This run uses the IHP SG13G2 PDK with a modified .lib file. The gates' delay, capacitance and power values were changed, so the results differ from those of the original IHP SG13G2. The other PDK files (.lef, .gds, wire RC) are unchanged.

### config.mk
export PLATFORM = ihp-sg13g2
export DESIGN_NAME = sintab_arb
export DESIGN_NICKNAME = d
export VERILOG_FILES = /design/src/rtl/sintab_arb.sv
export SDC_FILE = /design/constraint.sdc
export NUM_CORES = 1
export LEC_CHECK = 0
export BUFFER_PORTS_ARGS = -buffer_cell sg13g2_buf_1
export CAP_MARGIN = 20
export CORE_ASPECT_RATIO = 1.2
export CORE_MARGIN = 25
export CORE_UTILIZATION = 51
export DETAILED_ROUTE_END_ITERATION = 6
export LIB_FILES = /design/modified/sg13g2_stdcell_typ_1p20V_25C.lib
export PLACE_DENSITY = 0.95
export SLEW_MARGIN = 20
export SYNTH_ARGS = -nofsm -noshare
export SYNTH_HDL_FRONTEND = slang
export SYNTH_SLANG_ARGS = --single-unit
export TNS_END_PERCENT = 30
### constraint.sdc
create_clock -name clk -period 3.9 [get_ports clk]
set_input_delay 0.78 -clock clk [delete_from_list [all_inputs] [get_ports clk]]
set_output_delay 0.78 -clock clk [all_outputs]
set_load 0.01 [all_outputs]
### src/rtl/sintab_arb.sv
// sintab_arb: round-robin scheduler sharing one registered log-sine LUT
// (sintab) among NREQ FM operator requesters.
//
// Each requester offers a full-wave phase of asz+2 bits. The granted phase is
// folded to a quarter-wave address and registered onto tab_addr. The sign
// travels alongside in a two-stage pipeline that matches the LUT's one-cycle
// read. A lookup granted in cycle T therefore answers in cycle T+2.
//
// Ports
//   clk        in   system clock
//   reset_n    in   asynchronous active-low reset
//   req        in   [NREQ]           per-requester lookup request (valid)
//   req_phase  in   [NREQ*(asz+2)]   packed phases, requester i at [i*(asz+2) +: asz+2]
//   ack        out  [NREQ]           one-hot combinational grant (ready)
//   tab_addr   out  [asz]            registered LUT address
//   tab_sine   in   [osz]            LUT registered output
//   rsp_valid  out                   one-cycle response strobe per lookup
//   rsp_id     out  [IDW]            requester owning the response
//   rsp_sine   out  [osz]            log-sine magnitude (tab_sine passthrough)
//   rsp_sign   out                   sign of the sine (phase MSB)
module sintab_arb #(
    parameter int NREQ = 4,
    parameter int IDW  = 2,
    parameter int asz  = 8,
    parameter int osz  = 12
) (
    input  logic                     clk,
    input  logic                     reset_n,
    input  logic [NREQ-1:0]          req,
    input  logic [NREQ*(asz+2)-1:0]  req_phase,
    output logic [NREQ-1:0]          ack,
    output logic [asz-1:0]           tab_addr,
    input  logic [osz-1:0]           tab_sine,
    output logic                     rsp_valid,
    output logic [IDW-1:0]           rsp_id,
    output logic [osz-1:0]           rsp_sine,
    output logic                     rsp_sign
);

    localparam int PW = asz + 2;

    logic [IDW-1:0]  r_ptr;
    logic [asz-1:0]  r_tab_addr;
    logic            r_s1_valid;
    logic [IDW-1:0]  r_s1_id;
    logic            r_s1_sign;
    logic            r_s2_valid;
    logic [IDW-1:0]  r_s2_id;
    logic            r_s2_sign;

    logic [NREQ-1:0] w_ack;
    logic [IDW-1:0]  w_gnt_idx;
    logic            w_found;
    logic            w_xfer;
    logic [PW-1:0]   w_phase;
    logic [asz-1:0]  w_fold;

    // Round-robin search: start one past the last winner and wrap modulo
    // NREQ, so the previous winner has the lowest priority next time.
    always_comb begin
        // NOTE: every variable gets a default before the search so no path
        // through this block can hold an old value and infer a latch.
        w_ack     = '0;
        w_gnt_idx = '0;
        w_found   = 1'b0;
        for (int j = 1; j <= NREQ; j++) begin
            if (!w_found && req[IDW'((int'(r_ptr) + j) % NREQ)]) begin
                w_found   = 1'b1;
                w_gnt_idx = IDW'((int'(r_ptr) + j) % NREQ);
            end
        end
        // No grant may be issued while reset is held.
        if (w_found && reset_n) begin
            w_ack[w_gnt_idx] = 1'b1;
        end
    end

    assign w_xfer = |w_ack;

    // Phase mux driven by the one-hot grant; constant slice bases only.
    always_comb begin
        w_phase = '0;
        for (int i = 0; i < NREQ; i++) begin
            if (w_ack[i]) begin
                w_phase = req_phase[i*PW +: PW];
            end
        end
    end

    // Quarter-wave fold: odd quadrants run the table backwards.
    assign w_fold = w_phase[asz] ? ~w_phase[asz-1:0] : w_phase[asz-1:0];

    always_ff @(posedge clk or negedge reset_n) begin
        if (!reset_n) begin
            // NOTE: the whole pipeline is reset, not just the valids, so
            // rsp_id/rsp_sign read as zero after reset rather than stale data.
            r_ptr      <= IDW'(NREQ - 1);
            r_tab_addr <= '0;
            r_s1_valid <= 1'b0;
            r_s1_id    <= '0;
            r_s1_sign  <= 1'b0;
            r_s2_valid <= 1'b0;
            r_s2_id    <= '0;
            r_s2_sign  <= 1'b0;
        end else begin
            // NOTE: non-blocking assignments so every register samples the
            // pre-edge values, making the two stages a true pipeline.
            r_s1_valid <= w_xfer;
            if (w_xfer) begin
                r_ptr      <= w_gnt_idx;
                r_tab_addr <= w_fold;
                r_s1_id    <= w_gnt_idx;
                r_s1_sign  <= w_phase[asz+1];
            end
            // Second stage mirrors the LUT's own read register.
            r_s2_valid <= r_s1_valid;
            r_s2_id    <= r_s1_id;
            r_s2_sign  <= r_s1_sign;
        end
    end

    assign ack       = w_ack;
    assign tab_addr  = r_tab_addr;
    assign rsp_valid = r_s2_valid;
    assign rsp_id    = r_s2_id;
    assign rsp_sign  = r_s2_sign;
    assign rsp_sine  = tab_sine;

endmodule

### ihp-sg13g2_excerpts/config.mk
# Excerpt of ihp-sg13g2/config.mk
# A value set with ?= is a default, which the design's own settings replace.
export DONT_USE_CELLS += \
sg13g2_lgcp_1 \
sg13g2_sighold \
sg13g2_slgcp_1 \
sg13g2_dfrbp_2
export MIN_ROUTING_LAYER    ?= Metal2
export MAX_ROUTING_LAYER    ?= Metal5
### ihp-sg13g2_excerpts/tech.lef
# Excerpt of ihp-sg13g2/lef/sg13g2_tech.lef
LAYER Metal2
  TYPE ROUTING ;
  DIRECTION VERTICAL ;
  PITCH 0.48 ;
  WIDTH 0.20 ;
END Metal2
LAYER Metal3
  TYPE ROUTING ;
  DIRECTION HORIZONTAL ;
  PITCH 0.42 ;
  WIDTH 0.20 ;
END Metal3
LAYER Metal4
  TYPE ROUTING ;
  DIRECTION VERTICAL ;
  PITCH 0.48 ;
  WIDTH 0.20 ;
END Metal4
LAYER Metal5
  TYPE ROUTING ;
  DIRECTION HORIZONTAL ;
  PITCH 0.42 ;
  WIDTH 0.20 ;
END Metal5
# Excerpt of ihp-sg13g2/lef/sg13g2_stdcell.lef
SITE CoreSite
  CLASS CORE ;
  SIZE 0.48 BY 3.78 ;
END CoreSite
### ihp-sg13g2_excerpts/setRC.tcl
# Excerpt of ihp-sg13g2/setRC.tcl
# kohm/um and pF/um, for estimates until the routed wires are extracted.
set_layer_rc -layer Metal2 -resistance 2.53519E-03 -capacitance 1.69121E-04
set_layer_rc -layer Metal3 -resistance 1.54329E-03 -capacitance 1.82832E-04
set_layer_rc -layer Metal4 -resistance 6.31424E-04 -capacitance 1.66454E-04
set_layer_rc -layer Metal5 -resistance 6.84051E-04 -capacitance 8.57431E-05
set_wire_rc -signal -resistance 2.07259E-03 -capacitance 1.73072E-04
set_wire_rc -clock -resistance 2.48603E-03 -capacitance 1.44812E-04
### ihp-sg13g2_excerpts/modified/cells.lib
/* modified .lib: these are not the original PDK's values */
/* Excerpt of the modified library that the flow read. It holds, for a selection of cell families,
   the type with the most instances after synthesis of run 1. Some cells of the worst setup path
   after synthesis of run 1 are included. Delay tables are given for some arcs of that path, cut to
   the rows and columns near its slews and loads. The other tables are samples, cut to their first
   index points. Everything else is left out. */
/* /design/modified/sg13g2_stdcell_typ_1p20V_25C.lib (modified) */
library (sg13g2_stdcell_typ_1p20V_25C) {
  delay_model : table_lookup;
  capacitive_load_unit (1,pf);
  leakage_power_unit : "1pW";
  time_unit : "1ns";
  voltage_unit : "1V";
  nom_voltage : 1.2;
  power_lut_template (POWER_7x7ds1) {
    variable_1 : input_transition_time;
    variable_2 : total_output_net_capacitance;
  }
  lu_table_template (TIMING_DELAY_7x7ds1) {
    variable_1 : input_net_transition;
    variable_2 : total_output_net_capacitance;
  }
  power_lut_template (passive_POWER_7x1ds1) {
    variable_1 : input_transition_time;
  }
  cell (sg13g2_a21oi_2) {
    area : 14.5152;
    cell_leakage_power : 125.92;
    pin (Y) {
      direction : "output";
      function : "!((A1*A2)+B1)";
      timing () {
        related_pin : "A1";
        timing_sense : negative_unate;
        timing_type : combinational;
        cell_rise (TIMING_DELAY_7x7ds1) {
          index_1 ("0.0186, 0.0966, 0.174");
          index_2 ("0.001, 0.0468");
          values ( \
            "0.0559229, 0.233861", \
            "0.0881602, 0.27627", \
            "0.105114, 0.311808" \
          );
        }
      }
    }
    pin (A1) {
      direction : "input";
      capacitance : 0.00511548;
    }
    pin (A2) {
      direction : "input";
      capacitance : 0.00535065;
    }
    pin (B1) {
      direction : "input";
      capacitance : 0.0049633;
    }
  }
  cell (sg13g2_and2_1) {
    area : 9.072;
    cell_leakage_power : 137.61;
    pin (X) {
      direction : "output";
      function : "(A*B)";
      timing () {
        related_pin : "B";
        timing_sense : positive_unate;
        timing_type : combinational;
        cell_fall (TIMING_DELAY_7x7ds1) {
          index_1 ("0.0186, 0.0966, 0.174");
          index_2 ("0.001, 0.0234");
          values ( \
            "0.0909383, 0.174588", \
            "0.144102, 0.229425", \
            "0.178876, 0.266194" \
          );
        }
      }
    }
    pin (A) {
      direction : "input";
      capacitance : 0.00193235;
    }
    pin (B) {
      direction : "input";
      capacitance : 0.00192745;
    }
  }
  cell (sg13g2_buf_1) {
    area : 7.2576;
    cell_leakage_power : 129.071;
    pin (X) {
      direction : "output";
      function : "A";
      timing () {
        related_pin : "A";
        timing_sense : positive_unate;
        timing_type : combinational;
        cell_rise (TIMING_DELAY_7x7ds1) {
          index_1 ("0.0186, 0.0966");
          index_2 ("0.001, 0.0234");
          values ( \
            "0.0477129, 0.110702", \
            "0.0796553, 0.143259" \
          );
        }
      }
    }
    pin (A) {
      direction : "input";
      capacitance : 0.00151647;
    }
  }
  cell (sg13g2_dfrbpq_1) {
    area : 48.9888;
    cell_leakage_power : 413.518;
    pin (Q) {
      direction : "output";
      function : "IQ";
      timing () {
        related_pin : "CLK";
        timing_sense : non_unate;
        timing_type : rising_edge;
        cell_rise (TIMING_DELAY_7x7ds1) {
          index_1 ("0.0186, 0.0966, 0.174");
          index_2 ("0.001, 0.0234");
          values ( \
            "0.184448, 0.261436", \
            "0.228782, 0.306448", \
            "0.259071, 0.336595" \
          );
        }
      }
    }
    pin (CLK) {
      direction : "input";
      capacitance : 0.00191108;
      internal_power () {
        rise_power (passive_POWER_7x1ds1) {
          index_1 ("0.0186, 0.0966");
          values ( \
            "0.0176749, 0.0170568" \
          );
        }
      }
    }
    pin (D) {
      direction : "input";
      capacitance : 0.000979538;
    }
    pin (RESET_B) {
      direction : "input";
      capacitance : 0.0035098;
    }
    ff (IQ,IQN) {
      clear : "RESET_B'";
      clocked_on : "CLK";
      next_state : "D";
    }
  }
  cell (sg13g2_inv_1) {
    area : 5.4432;
    cell_leakage_power : 42.2121;
    pin (Y) {
      direction : "output";
      function : "!(A)";
      timing () {
        related_pin : "A";
        timing_sense : negative_unate;
        timing_type : combinational;
        cell_fall (TIMING_DELAY_7x7ds1) {
          index_1 ("0.0186, 0.0966, 0.174");
          index_2 ("0.001, 0.0234, 0.039");
          values ( \
            "0.0236617, 0.0858564, 0.126864", \
            "0.0472242, 0.140241, 0.185024", \
            "0.0599841, 0.180755, 0.233445" \
          );
        }
      }
    }
    pin (A) {
      direction : "input";
      capacitance : 0.00189252;
    }
  }
  cell (sg13g2_mux2_1) {
    area : 18.144;
    cell_leakage_power : 133.023;
    pin (X) {
      direction : "output";
      function : "(!S*A0)+(S*A1)";
      timing () {
        related_pin : "A0";
        timing_sense : positive_unate;
        timing_type : combinational;
        cell_rise (TIMING_DELAY_7x7ds1) {
          index_1 ("0.0186, 0.0966, 0.174");
          index_2 ("0.001, 0.0234, 0.039");
          values ( \
            "0.118199, 0.223855, 0.290267", \
            "0.171331, 0.277485, 0.344041", \
            "0.207488, 0.314977, 0.381748" \
          );
        }
      }
      internal_power () {
        related_pin : "S";
        rise_power (POWER_7x7ds1) {
          index_1 ("0.0186, 0.0966, 0.174");
          index_2 ("0.001, 0.0234, 0.039");
          values ( \
            "0.0166105, 0.017307, 0.0173573", \
            "0.0164433, 0.0171045, 0.0172114", \
            "0.0163862, 0.0169179, 0.0170306" \
          );
        }
      }
    }
    pin (A0) {
      direction : "input";
      capacitance : 0.00219663;
    }
    pin (A1) {
      direction : "input";
      capacitance : 0.00227884;
    }
    pin (S) {
      direction : "input";
      capacitance : 0.00398974;
    }
  }
  cell (sg13g2_nand2_1) {
    area : 7.2576;
    cell_leakage_power : 44.6851;
    pin (Y) {
      direction : "output";
      function : "!(A*B)";
    }
    pin (A) {
      direction : "input";
      capacitance : 0.00282821;
    }
    pin (B) {
      direction : "input";
      capacitance : 0.00291856;
    }
  }
  cell (sg13g2_nand2b_1) {
    area : 9.072;
    pin (Y) {
      direction : "output";
      function : "!(!A_N*B)";
      timing () {
        related_pin : "A_N";
        timing_sense : positive_unate;
        timing_type : combinational;
        cell_rise (TIMING_DELAY_7x7ds1) {
          index_1 ("0.0966, 0.174");
          index_2 ("0.001, 0.0234");
          values ( \
            "0.119618, 0.212079", \
            "0.149065, 0.242372" \
          );
        }
      }
    }
    pin (A_N) {
      direction : "input";
      capacitance : 0.00219734;
    }
    pin (B) {
      direction : "input";
      capacitance : 0.00296486;
    }
  }
  cell (sg13g2_nor2_1) {
    area : 7.2576;
    cell_leakage_power : 74.6312;
    pin (Y) {
      direction : "output";
      function : "!(A+B)";
    }
    pin (A) {
      direction : "input";
      capacitance : 0.00255417;
    }
    pin (B) {
      direction : "input";
      capacitance : 0.00245201;
    }
  }
  cell (sg13g2_nor4_1) {
    area : 10.8864;
    pin (Y) {
      direction : "output";
      function : "!(A+B+C+D)";
      timing () {
        related_pin : "A";
        timing_sense : negative_unate;
        timing_type : combinational;
        cell_rise (TIMING_DELAY_7x7ds1) {
          index_1 ("0.0186, 0.0966");
          index_2 ("0.001, 0.0234");
          values ( \
            "0.136727, 0.45147", \
            "0.16657, 0.482234" \
          );
        }
      }
    }
    pin (A) {
      direction : "input";
      capacitance : 0.00250887;
    }
    pin (B) {
      direction : "input";
      capacitance : 0.00252252;
    }
    pin (C) {
      direction : "input";
      capacitance : 0.00249676;
    }
    pin (D) {
      direction : "input";
      capacitance : 0.00237938;
    }
  }
  cell (sg13g2_o21ai_1) {
    area : 9.072;
    cell_leakage_power : 94.98;
    pin (Y) {
      direction : "output";
      function : "!((A1+A2)*B1)";
      timing () {
        related_pin : "A1";
        timing_sense : negative_unate;
        timing_type : combinational;
        cell_rise (TIMING_DELAY_7x7ds1) {
          index_1 ("0.0186, 0.0966");
          index_2 ("0.001, 0.0234, 0.039");
          values ( \
            "0.0634994, 0.212446, 0.314435", \
            "0.0905809, 0.24323, 0.345488" \
          );
        }
      }
    }
    pin (A1) {
      direction : "input";
      capacitance : 0.00225894;
    }
    pin (A2) {
      direction : "input";
      capacitance : 0.0022382;
    }
    pin (B1) {
      direction : "input";
      capacitance : 0.00215045;
    }
  }
  cell (sg13g2_or3_1) {
    area : 12.7008;
    cell_leakage_power : 97.5384;
    pin (X) {
      direction : "output";
      function : "(A+B+C)";
      timing () {
        related_pin : "A";
        timing_sense : positive_unate;
        timing_type : combinational;
        cell_rise (TIMING_DELAY_7x7ds1) {
          index_1 ("0.0186, 0.0966, 0.174");
          index_2 ("0.001, 0.0234");
          values ( \
            "0.0794044, 0.162602", \
            "0.129694, 0.213377", \
            "0.163884, 0.24891" \
          );
        }
      }
    }
    pin (A) {
      direction : "input";
      capacitance : 0.00225698;
    }
    pin (B) {
      direction : "input";
      capacitance : 0.00219904;
    }
    pin (C) {
      direction : "input";
      capacitance : 0.00209068;
    }
  }
  cell (sg13g2_xnor2_1) {
    area : 14.5152;
    cell_leakage_power : 146.075;
    pin (Y) {
      direction : "output";
      function : "!(A^B)";
      timing () {
        related_pin : "A";
        timing_sense : non_unate;
        timing_type : combinational;
        cell_rise (TIMING_DELAY_7x7ds1) {
          index_1 ("0.0186, 0.0966");
          index_2 ("0.001, 0.0234");
          values ( \
            "0.084314, 0.288943", \
            "0.127004, 0.338804" \
          );
        }
      }
      internal_power () {
        related_pin : "B";
        rise_power (POWER_7x7ds1) {
          index_1 ("0.0186, 0.0966, 0.174");
          index_2 ("0.001, 0.0234, 0.039");
          values ( \
            "0.00962514, 0.00958514, 0.00936677", \
            "0.00921714, 0.0094079, 0.00936154", \
            "0.00922389, 0.00942476, 0.00935822" \
          );
        }
      }
    }
    pin (A) {
      direction : "input";
      capacitance : 0.00404769;
    }
    pin (B) {
      direction : "input";
      capacitance : 0.00366358;
    }
  }
}
The following results are with the modified .lib, not the original.
* Use of the excerpt's cells after synthesis of run 1
Cells by type:
- nor2_1 | number 19, total area 137.9 µm²
- dfrbpq_1 | number 18, total area 881.8 µm²
- buf_1 | number 18, total area 130.6 µm²
- nand2_1 | number 18, total area 130.6 µm²
- mux2_1 | number 17, total area 308.4 µm²
- xnor2_1 | number 16, total area 232.2 µm²
- and2_1 | number 11, total area 99.8 µm²
- nand2b_1 | number 11, total area 99.8 µm²
- o21ai_1 | number 10, total area 90.7 µm²
- inv_1 | number 4, total area 21.8 µm²
- a21oi_2 | number 3, total area 43.5 µm²
- nor4_1 | number 3, total area 32.7 µm²
- or3_1 | number 2, total area 25.4 µm²
- types not in the excerpt (11) | number 23, total area 344.7 µm²
- total | number 173, total area 2580.1 µm²

* Worst setup path after synthesis of run 1, arc by arc
OpenSTA, ideal clock, no wires.
Launch: kind input port to output port, input arrival 0.7800 ns
Arcs:
- nor4_1 | arc A -> Y, edge in and out fall -> rise, slew at the input 0.0000 ns, fanout 1, load 0.0022 pF, arc delay 0.1468 ns, arrival at the output 0.9268 ns
- nand2b_1 | arc A_N -> Y, edge in and out rise -> rise, slew at the input 0.1185 ns, fanout 7, load 0.0206 pF, arc delay 0.2092 ns, arrival at the output 1.1360 ns
- inv_1 | arc A -> Y, edge in and out rise -> fall, slew at the input 0.1343 ns, fanout 3, load 0.0069 pF, arc delay 0.0814 ns, arrival at the output 1.2174 ns
- and2_1 | arc A -> X, edge in and out fall -> fall, slew at the input 0.0574 ns, fanout 4, load 0.0085 pF, arc delay 0.1362 ns, arrival at the output 1.3536 ns
- and2_1 | arc B -> X, edge in and out fall -> fall, slew at the input 0.0556 ns, fanout 1, load 0.0100 pF, arc delay 0.1501 ns, arrival at the output 1.5037 ns
At the end point: data arrival time 1.5037 ns, data required time 3.1200 ns, path slack 1.6163 ns

The following results are with the modified .lib, not the original.
==> flow_summary_export.csv, run 1 <==
group,metric,value,unit
run_status,status,"completed",
critical_path,r2r_slack,2.04,ns
power_and_ir_drop,leakage,86.44,nW
drt,finalWirelength,5891,um
finish,layout-drive-gt1-share,6.987,%
power_and_ir_drop,switching_share,13.94,%
global_routing,track_usage,5.881,%
critical_path,ff2ff_path_depth,8,
clocking,clock_sinks,18,
floorplanning,core,4863,um^2
power_and_ir_drop,clockPowerShare,15.0,%
global_routing,grt_pass1_wl,9093,um
synthesis,syn_inst,173,
global_routing,antenna_found_initial,0,
sta,drv_fanout,0,
power_and_ir_drop,powerDensity,279.5,nW/um^2
worst_hold_path,hp-class,"register to register",
drt,drt_first_pass_iters,4,
worst_hold_path,worst_hold_startpoint,"r_s1_valid",
clocking,clock_path_buffers,2,
finish,mostFrequentLayoutCells,"buf_1 (71), nor2_1 (19), nand2_1 (18), dfrbpq_1 (18), mux2_1 (17)",
power_and_ir_drop,p_comb_share,26.1,%
floorplanning,io_pins,86,
place,placed_cells,222,
synthesis,ys_top_cells_by_area,"dfrbpq_1 (34%), mux2_1 (12%), xnor2_1 (9.0%)",
worst_hold_path,worstHoldPathCells,0,
drt,drt-metal2-wl,3322,um
clocking,cts_tree,"done",
synthesis,synth_top_area_share,34.18,%
critical_path,rr_endpoint,"tab_addr[2]",
power_and_ir_drop,seqPwrFrac,58.9,%
synthesis,syn_avg_cell_area,14.91,um^2
critical_path,end_kind,"output port",
critical_path,crit_fanout,5,
finish,final_common_cell,"buf_1",
critical_path,required,3.12,ns
sta,finalSetupTns,0,ns
drt,first_iter_violations,121,
critical_path,criticalPathCategory,"input port to output port",
clocking,h-tree-depth,2,
drt,vias,1282,
sta,finalClockSkew,0.005781,ns
sta,worst_slew_pin_slew,0.4511,ns
power_and_ir_drop,p_total,0.0008388,W
global_routing,grt_max_degree,9,
drt,metal4WireLength,209,um
drt,wl_metal3,2359,um
finish,final_nets,287,
sta,hold_violations,0,
synthesis,syn_area,2580,um^2
synthesis,synth_fp_nets,231,
run,cap_violations,0,
clocking,cts_post_setup_buffers_inserted,0,
finish,register_area,881.8,um^2
sta,period_needed,2.468,ns
place,io_buffers,61,
synthesis,yosys_warnings,1,
floorplanning,die_w,114.9,um
sta,clock.fmax,405.2,MHz
sta,finalSetupViolCount,0,
clocking,clk-insertion-delay-late,0.17,ns
floorplanning,die_y,127.9,um
finish,diodes,0,
power_and_ir_drop,ir_worst_vdd,1.791,mV
place,hpwl,5162,um
global_routing,first_global_vias,1338,
synthesis,synth_ff_type,"dfrbpq_1",
finish,synthToLayoutAreaGrowth,16.32,%
synthesis,seq_area_frac_synth,34.18,%
clocking,cts_buffers,5,
synthesis,ys_ff_latch,18,
clocking,root_buffer,"buf_4",
synthesis,synth_top_area_cell,"dfrbpq_1",
place,routabilityCongestion,0.5504,
critical_path,r2r_start,"r_ptr[0]",
worst_hold_path,min_to,"rsp_valid",
sta,slew_viol_final,0,
synthesis,synth_cell_types,24,
clocking,holdBufCountCts,0,
drt,postRouteAntennaNets,0,
floorplanning,rows,20,
power_and_ir_drop,p_switching,0.0001169,W
clocking,cts.reportedPaths.clkPinSlew,0.03,ns
drt,via_per_inst,5.598,
critical_path,cp.arrival,1.69,ns
finish,fillers,278,
clocking,cts-resized-gates,0,
finish,multi_input_area,1499,um^2
critical_path,start_kind,"input port",
floorplanning,dieArea,14700,um^2
sta,fin_crit_sh,63.27,%
floorplanning,initial_utilization,53.06,%
drt,drcViolationCount,0,
finish,layout.cells.non_filler,229,
power_and_ir_drop,p_int,0.0007218,W
sta,relSlewSlack,82.01,%
sta,rsz0062_at_grt,"false",
floorplanning,taps,0,
global_routing,grt.overflow.total,0,
drt,wl_per_cell,25.72,um
critical_path,startpoint,"req[3]",
## worst max-delay path, stage by stage
cell	delay, ns
buf_1	0.08
nor4_1	0.19
nand2b_1	0.16
inv_1	0.08
and2_1	0.16
and2_1	0.14
buf_1	0.09
## sequential cells by signal (all words and copies together) (netlist names)
signal	flops
rsp_sign	1
r_s1_valid	1
rsp_id	2
r_s1_id	2
rsp_valid	1
r_ptr	2
tab_addr	8
r_s1_sign	1
## per-layer routing
layer   global-route usage, %  up-vias  part of all wire (%)
Metal2                  16.40      544                    56
Metal4                0.09759        0                   3.5
Metal5                      0        -                     0
Metal3                  7.998       43                    40
Metal1                      -      695                     -
## cell usage after synthesis (2+ instances only)
master,number
buf_1,18
a21oi_2,3
o21ai_1,10
mux2_1,17
a21o_1,2
buf_2,2
nor2_1,19
dfrbpq_1,18
nor4_1,3
inv_1,4
or3_1,2
and2_1,11
xnor2_1,16
nor3_1,4
nor4_2,6
buf_4,2
nand2b_1,11
nand2_1,18
a21oi_1,2
## cell families (layout without fill, tap and decap cells)
kind of cell,after synthesis,after routing,share of synthesized area [%]
AOI/OAI and AO/OA,17,17,6.892
xor gates and xnor gates,16,16,9.001
buffers and inverters,26,82,7.736
DFF,18,18,34.18
muxes,18,18,13.43
and+or+nand+nor,78,78,28.76
## area by class of cell
class	count	area share, %
sequential	18	29.38
multi-input combinational	129	49.94
inverter	4	0.7255
clock buffer	5	2.418
clock inverter	2	0.3628
timing repair buffer	71	17.17
## how the worst max path moves through the flow
stage	to	slack [ns]	cells past startpoint
after floorplan	ack[2]	1.62	5
after global placement	ack[2]	1.41	7
after detailed placement	tab_addr[2]	1.41	9
after CTS	ack[3]	1.41	7
after global routing	ack[3]	1.29	7
final	ack[3]	1.43	7
## metrics by stage
stage          instance area (um^2)  utilization, %  hold WS (ns)  setup slack, ns
3_3_place_gp                   2918           60.00        0.2180            1.408
2_1_floorplan                  2580               -        0.2158            1.616
4_1_cts                        3001           61.72        0.2300            1.408
6_report                       3001           61.72        0.2279            1.432
3_5_place_dp                   2918           60.00        0.2192            1.410
5_1_grt                        3001           61.72        0.2318            1.288
## power by group through the flow
stage               logic [W]  registers (W)  clock network, W
global placement     0.000216       0.000497                 0
floorplan            0.000153       0.000504                 0
finish               0.000219       0.000494          0.000126
CTS                  0.000222       0.000495          0.000127
global route         0.000238       0.000497          0.000137
detailed placement   0.000221       0.000498                 0
(Power assumes the default switching activity.)
==> inputs of run 2 (changes only) <==
--- a/config.mk
+++ b/config.mk
@@ -5,14 +5,15 @@
 export SDC_FILE = /design/constraint.sdc
 export NUM_CORES = 1
 export LEC_CHECK = 0
+export ABC_AREA = 1
 export BUFFER_PORTS_ARGS = -buffer_cell sg13g2_buf_1
 export CAP_MARGIN = 20
 export CORE_ASPECT_RATIO = 1.2
 export CORE_MARGIN = 25
-export CORE_UTILIZATION = 51
+export CORE_UTILIZATION = 50
 export DETAILED_ROUTE_END_ITERATION = 6
 export LIB_FILES = /design/modified/sg13g2_stdcell_typ_1p20V_25C.lib
-export PLACE_DENSITY = 0.95
+export PLACE_DENSITY = 0.91
 export SLEW_MARGIN = 20
 export SYNTH_ARGS = -nofsm -noshare
 export SYNTH_HDL_FRONTEND = slang
==> constraint.sdc (replaced) <==
create_clock -name clk -period 2.4 [get_ports clk]
set_input_delay 0.48 -clock clk [delete_from_list [all_inputs] [get_ports clk]]
set_output_delay 0.48 -clock clk [all_outputs]
set_load 0.01 [all_outputs]
The following results are with the modified .lib, not the original.
==> run 2 against run 1 <==
Against the previous run:
- cell area grew 15%
- cell count grew 53%
- core utilization shrank 2.9 points
- highest routed layer unchanged
==> flow_summary_export.csv, run 2 <==
group,metric,value,unit
run_status,status,"completed",
synthesis,synth_fp_nets,346,
drt,finalWirelength,6953,um
floorplanning,dieArea,16420,um^2
floorplanning,taps,0,
floorplanning,io_pins,86,
critical_path,r2r_start,"r_ptr[0]",
place,preCtsSetupSlack,0.1138,ns
clocking,cts_tree,"done",
run,cap_violations,0,
synthesis,syn_avg_cell_area,10.57,um^2
drt,metal4WireLength,233,um
critical_path,cp_cell_sequence,"buf_1, nor2_1, nor2_1, nor2_2, inv_1, nor2b_1, nor2b_2, inv_1, nor2_2, nand2_2, inv_1, buf_1",
sta,fin_crit_sh,89.53,%
worst_hold_path,worst_hold_startpoint,"r_s1_valid",
sta,hold_violations,0,
sta,rsz0062_at_grt,"false",
finish,mostFrequentLayoutCells,"buf_1 (76), nor2_1 (75), inv_1 (59)",
critical_path,startpoint,"req[2]",
power_and_ir_drop,switching_share,29.47,%
power_and_ir_drop,seqPwrFrac,41.9,%
synthesis,ys_top_cells_by_area,"dfrbpq_1 (29%), nor2_1 (18%), o21ai_1 (12%)",
critical_path,crit_top_cell,"inv_1",
critical_path,end_kind,"output port",
finish,layout.cells.non_filler,351,
power_and_ir_drop,ir_worst_vdd,6.340,mV
power_and_ir_drop,clockPowerShare,8.4,%
synthesis,synth_commonest_cells,"nor2_1 (76), inv_1 (57), o21ai_1 (39), nand2_1 (30), nor3_1 (20)",
place,io_buffers,61,
synthesis,syn_area,3043,um^2
drt,via_per_inst,5.111,
critical_path,start_kind,"input port",
finish,largest_register_ffs,8,
global_routing,grt_pass1_wl,10930,um
drt,vias,1794,
finish,diodes,0,
critical_path,slowest_stage,"inv_1",
drt,wl_per_cell,19.81,um
sta,worst_slew_pin_slew,0.2318,ns
drt,postRouteAntennaNets,0,
sta,relSlewSlack,90.75,%
sta,finalSetupViolCount,0,
synthesis,synth_top_area_cell,"dfrbpq_1",
drt,drcViolationCount,0,
global_routing,track_usage,6.085,%
global_routing,first_global_vias,1703,
drt,drt-metal2-wl,4038,um
synthesis,synth_top_area_share,28.98,%
finish,fillers,368,
place,post_dp_cell_area,3346,um^2
global_routing,antenna_found_initial,0,
power_and_ir_drop,p_switching,0.0007270,W
synthesis,synth_cell_types,20,
finish,final_common_cell,"buf_1",
power_and_ir_drop,leakage,107.9,nW
place,placed_cells,343,
synthesis,seq_area_frac_synth,28.98,%
sta,drv_fanout,0,
sta,clock.fmax,465.4,MHz
synthesis,yosys_warnings,1,
clocking,clock_path_buffers,2,
floorplanning,rows,22,
drt,wl_metal3,2681,um
synthesis,syn_inst,288,
sta,finalClockSkew,0.006256,ns
global_routing,grt_max_degree,9,
finish,layout-drive-gt1-share,7.692,%
drt,drt_first_pass_iters,4,
clocking,clk-insertion-delay-late,0.17,ns
power_and_ir_drop,powerDensity,714.8,nW/um^2
critical_path,slowest_delay,0.17,ns
finish,final_area,3451,um^2
sta,slew_viol_final,0,
floorplanning,core,5868,um^2
sta,finalSetupTns,0,ns
synthesis,synth_most_common_cell,"nor2_1",
floorplanning,initial_utilization,51.86,%
critical_path,cp.arrival,1.67,ns
sta,worst_slack,0.2512,ns
floorplanning,die_y,135.5,um
synthesis,synth_ff_type,"dfrbpq_1",
critical_path,required,1.92,ns
power_and_ir_drop,p_comb_share,49.8,%
power_and_ir_drop,p_int,0.001740,W
finish,synthToLayoutAreaGrowth,13.42,%
floorplanning,die_w,121.2,um
clocking,clock_sinks,18,
finish,final_nets,409,
sta,period_needed,2.149,ns
worst_hold_path,hp-class,"register to register",
clocking,root_buffer,"buf_4",
drt,first_iter_violations,108,
clocking,cts_buffers,5,
place,routabilityCongestion,0.5320,
clocking,cts.reportedPaths.clkPinSlew,0.03,ns
global_routing,grt.overflow.total,0,
synthesis,ys_ff_latch,18,
place,hpwl,5981,um
critical_path,crit_fanout,8,
clocking,h-tree-depth,2,
critical_path,criticalPathCategory,"input port to output port",
[run 2: cell count changes after synthesis, moves of 12 or more]
| cell | previous run | this run |
|---|---|---|
| nand2_1 | 18 | 30 |
| o21ai_1 | 10 | 39 |
| mux2_1 | 17 | 0 |
| xnor2_1 | 16 | 0 |
| nor3_1 | 4 | 20 |
| nor2_1 | 19 | 76 |
| inv_1 | 4 | 57 |
[run 2: path summary, 6_finish.rpt]
path / end / depth (start not counted) / slack [ns]
max in group asynchronous: r_s1_id[0] / 2 / 1.58
setup reg to reg: tab_addr[2] / 16 / 0.27
hold reg to reg: rsp_valid / 0 / 0.23
hold / removal: rsp_valid / 0 / 0.23
min in group asynchronous: r_s1_id[1] / 1 / 0.58
setup / recovery: ack[1] / 12 / 0.25
[run 2: power by group through the flow]
stage                     registers (W)  logic, W  clock network, W
final                           0.00103   0.00123          0.000206
after global routing            0.00105   0.00138          0.000226
after CTS                       0.00103   0.00120          0.000212
after detailed placement        0.00104   0.00120                 0
after global placement          0.00103   0.00116                 0
after floorplan                 0.00104  0.000997                 0
[run 2: cells by family (layout without fill, tap and decap cells)]
kind of cell,after synthesis,after routing,share of synthesized area (%)
AO/OA/AOI/OAI,44,44,13.36
flip-flops,18,18,28.98
buffers and inverters,80,143,19.26
AND/OR/NAND/NOR,146,146,38.40
[run 2: timing repair]
action	CTS	global route
hold buffers	0	0
setup endpoints to repair	0	7
setup buffers	0	1
gates resized for setup	0	5
[run 2: layer usage]
layer | vias up | share of wire [%] | GRT usage, %
Metal4 | 0 | 3.4 | 0.02915
Metal3 | 50 | 39 | 7.976
Metal2 | 747 | 58 | 17.46
Metal1 | 997 | - | -
Metal5 | - | 0 | 0
[run 2: stage by stage]
| step | total power (W) | util, % | hold WS [ns] |
|---|---|---|---|
| floorplan | 0.002038 | - | 0.2158 |
| global placement | 0.002194 | 57.02 | 0.2200 |
| detailed placement | 0.002237 | 57.02 | 0.2213 |
| CTS | 0.002445 | 58.44 | 0.2320 |
| global route | 0.002655 | 58.81 | 0.2371 |
| finish | 0.002467 | 58.81 | 0.2295 |
[run 2: critical path, delay by kind of cell]
family | cells | cell delay (ns)
buffers and inverters | 5 | 0.46
and+or+nand+nor | 7 | 0.71
[run 2: cell type report]
cell class                      instances  area [um^2]  area share, %
Multi-Input combinational cell        190         1586          45.95
Sequential cell                        18        883.6          25.60
Timing Repair Buffer                   78        569.7          16.51
Inverter                               58        328.4          9.516
Clock buffer                            5        72.58          2.103
Clock inverter                          2        10.89         0.3155
==> inputs of run 3 (changes only) <==
==> constraint.sdc (replaced) <==
create_clock -name clk -period 2.4 [get_ports clk]
set_input_delay 0.36 -clock clk [delete_from_list [all_inputs] [get_ports clk]]
set_output_delay 0.36 -clock clk [all_outputs]
set_load 0.01 [all_outputs]
The following results are with the modified .lib, not the original.
==> run 3 against run 2 <==
Against the previous run:
- sequential cell count unchanged
- highest routed layer unchanged
- first-iteration DRC count is 38% higher
- critical path depth unchanged
- non-clock buffer count is 4 higher
- sequential power about the same
- combinational power is essentially flat
- via count up 2.9%
- routed wire length is 2.8% higher
- clock skew shrank 0.0014 ns
- clock power about the same
- core utilization is 0.31 points higher
- global-route usage rose by 0.20 points
==> flow_summary_export.csv, run 3 (same netlist as run 2, synthesis figures left out) <==
group,metric,value,unit
run_status,status,"completed",
finish,diodes,0,
global_routing,first_global_vias,1827,
critical_path,cp_cell_sequence,"inv_8, buf_1, o21ai_1, o21ai_1, buf_1, nor3_2, nor2_2, nor2_1, nor2_1, nand2_2, inv_1, buf_1",
critical_path,cp.arrival,1.75,ns
power_and_ir_drop,ir_worst_vdd,9.357,mV
finish,layout.cells.non_filler,355,
finish,fin_util,59.12,%
place,io_buffers,61,
floorplanning,io_pins,86,
critical_path,required,2.04,ns
critical_path,cp_top_family,"simple AND/OR/NAND/NOR gates",
clocking,h-tree-depth,2,
finish,layout-drive-gt1-share,6.479,%
global_routing,antenna_found_initial,0,
run,cap_violations,0,
drt,first_iter_violations,149,
global_routing,grt.overflow.total,0,
place,placed_cells,344,
clocking,cts.reportedPaths.clkPinSlew,0.03,ns
global_routing,grt_pass1_wl,11400,um
floorplanning,die_w,121.2,um
critical_path,crit_top_cell,"buf_1",
clocking,cts_buffers,5,
worst_hold_path,hp-class,"register to register",
critical_path,criticalPathCategory,"register to output port",
floorplanning,die_y,135.5,um
finish,mostFrequentLayoutCells,"buf_1 (82), nor2_1 (75), inv_1 (59)",
critical_path,slowest_stage,"dfrbpq_2",
place,post_dp_cell_area,3351,um^2
floorplanning,core,5868,um^2
sta,relSlewSlack,91.74,%
drt,drt_first_pass_iters,4,
critical_path,critPathBufInv,5,
clocking,holdBufCountCts,0,
finish,synthToLayoutAreaGrowth,14.01,%
critical_path,crit_fanout,8,
sta,rsz0062_at_grt,"false",
sta,holdWs,0.2326,ns
sta,clock.fmax,474.9,MHz
drt,wl_per_cell,20.13,um
place,routabilityCongestion,0.5277,
clocking,clock_sinks,18,
drt,vias,1846,
sta,finalClockSkew,0.004817,ns
finish,fillers,372,
drt,drcViolationCount,0,
finish,largest_register_ffs,8,
drt,postRouteAntennaNets,0,
floorplanning,initial_utilization,51.86,%
sta,hold_violations,0,
finish,final_common_cell,"buf_1",
sta,finalSetupTns,0,ns
power_and_ir_drop,leakage,106.5,nW
critical_path,end_kind,"output port",
floorplanning,dieArea,16420,um^2
clocking,clk-insertion-delay-late,0.17,ns
drt,via_per_inst,5.200,
sta,worst_slew_pin_slew,0.2071,ns
finish,final_nets,413,
sta,finalSetupViolCount,0,
clocking,root_buffer,"buf_4",
critical_path,slowest_delay,0.27,ns
power_and_ir_drop,powerDensity,715.6,nW/um^2
clocking,clock_path_buffers,2,
global_routing,grt_max_degree,9,
finish,final_area,3469,um^2
global_routing,track_usage,6.282,%
critical_path,start_kind,"register",
clocking,cts_tree,"done",
drt,finalWirelength,7146,um
floorplanning,taps,0,
sta,slew_viol_final,0,
sta,drv_fanout,0,
sta,period_needed,2.106,ns
floorplanning,rows,22,
sta,fin_crit_sh,87.74,%
place,hpwl,6025,um
run 3: stage by stage:
step	setup WS, ns	total power [W]
2_1_floorplan	0.7323	0.002038
3_3_place_gp	0.3498	0.002192
3_5_place_dp	0.2903	0.002244
4_1_cts	0.1888	0.002448
5_1_grt	0.04151	0.002679
6_report	0.2942	0.002483
run 3: cell type report:
class	count	area (um^2)	share of cell area, %
clock buffers	5	72.58	2.092
clock inverters	2	10.89	0.3138
inverters	58	328.4	9.467
multi-input cells	190	1579	45.50
flip-flops and latches	18	883.6	25.47
repair buffers	82	595.1	17.15
run 3: where the power goes:
group	internal, W	switching [W]
Sequential	0.000986	0.0000502
Combinational	0.000608	0.000635
Clock	0.000152	0.0000523
Total	0.00175	0.000737
run 3: path summary, 6_finish.rpt:
path	from	to	slack (ns)	cells after the start
setup / recovery	r_ptr[0]	ack[1]	0.29	12
hold / removal	r_s1_valid	rsp_valid	0.23	0
setup reg to reg	r_ptr[0]	tab_addr[0]	0.32	16
hold reg to reg	r_s1_valid	rsp_valid	0.23	0
max in group asynchronous	reset_n	r_ptr[1]	1.65	2
min in group asynchronous	reset_n	r_ptr[0]	0.51	1
run 3: repair_timing:
item | 4_1_cts | 5_1_grt
setup buffers | 0 | 4
resized for setup | 0 | 2
setup endpoints to repair | 0 | 9
run 3: metal layers:
| metal | vias up | GRT usage, % | wire (um) |
|---|---|---|---|
| Metal1 | 1007 | - | - |
| Metal2 | 761 | 17.58 | 3981 |
| Metal3 | 78 | 8.445 | 2705 |
| Metal4 | 0 | 0.2040 | 459 |
| Metal5 | - | 0 | 0 |
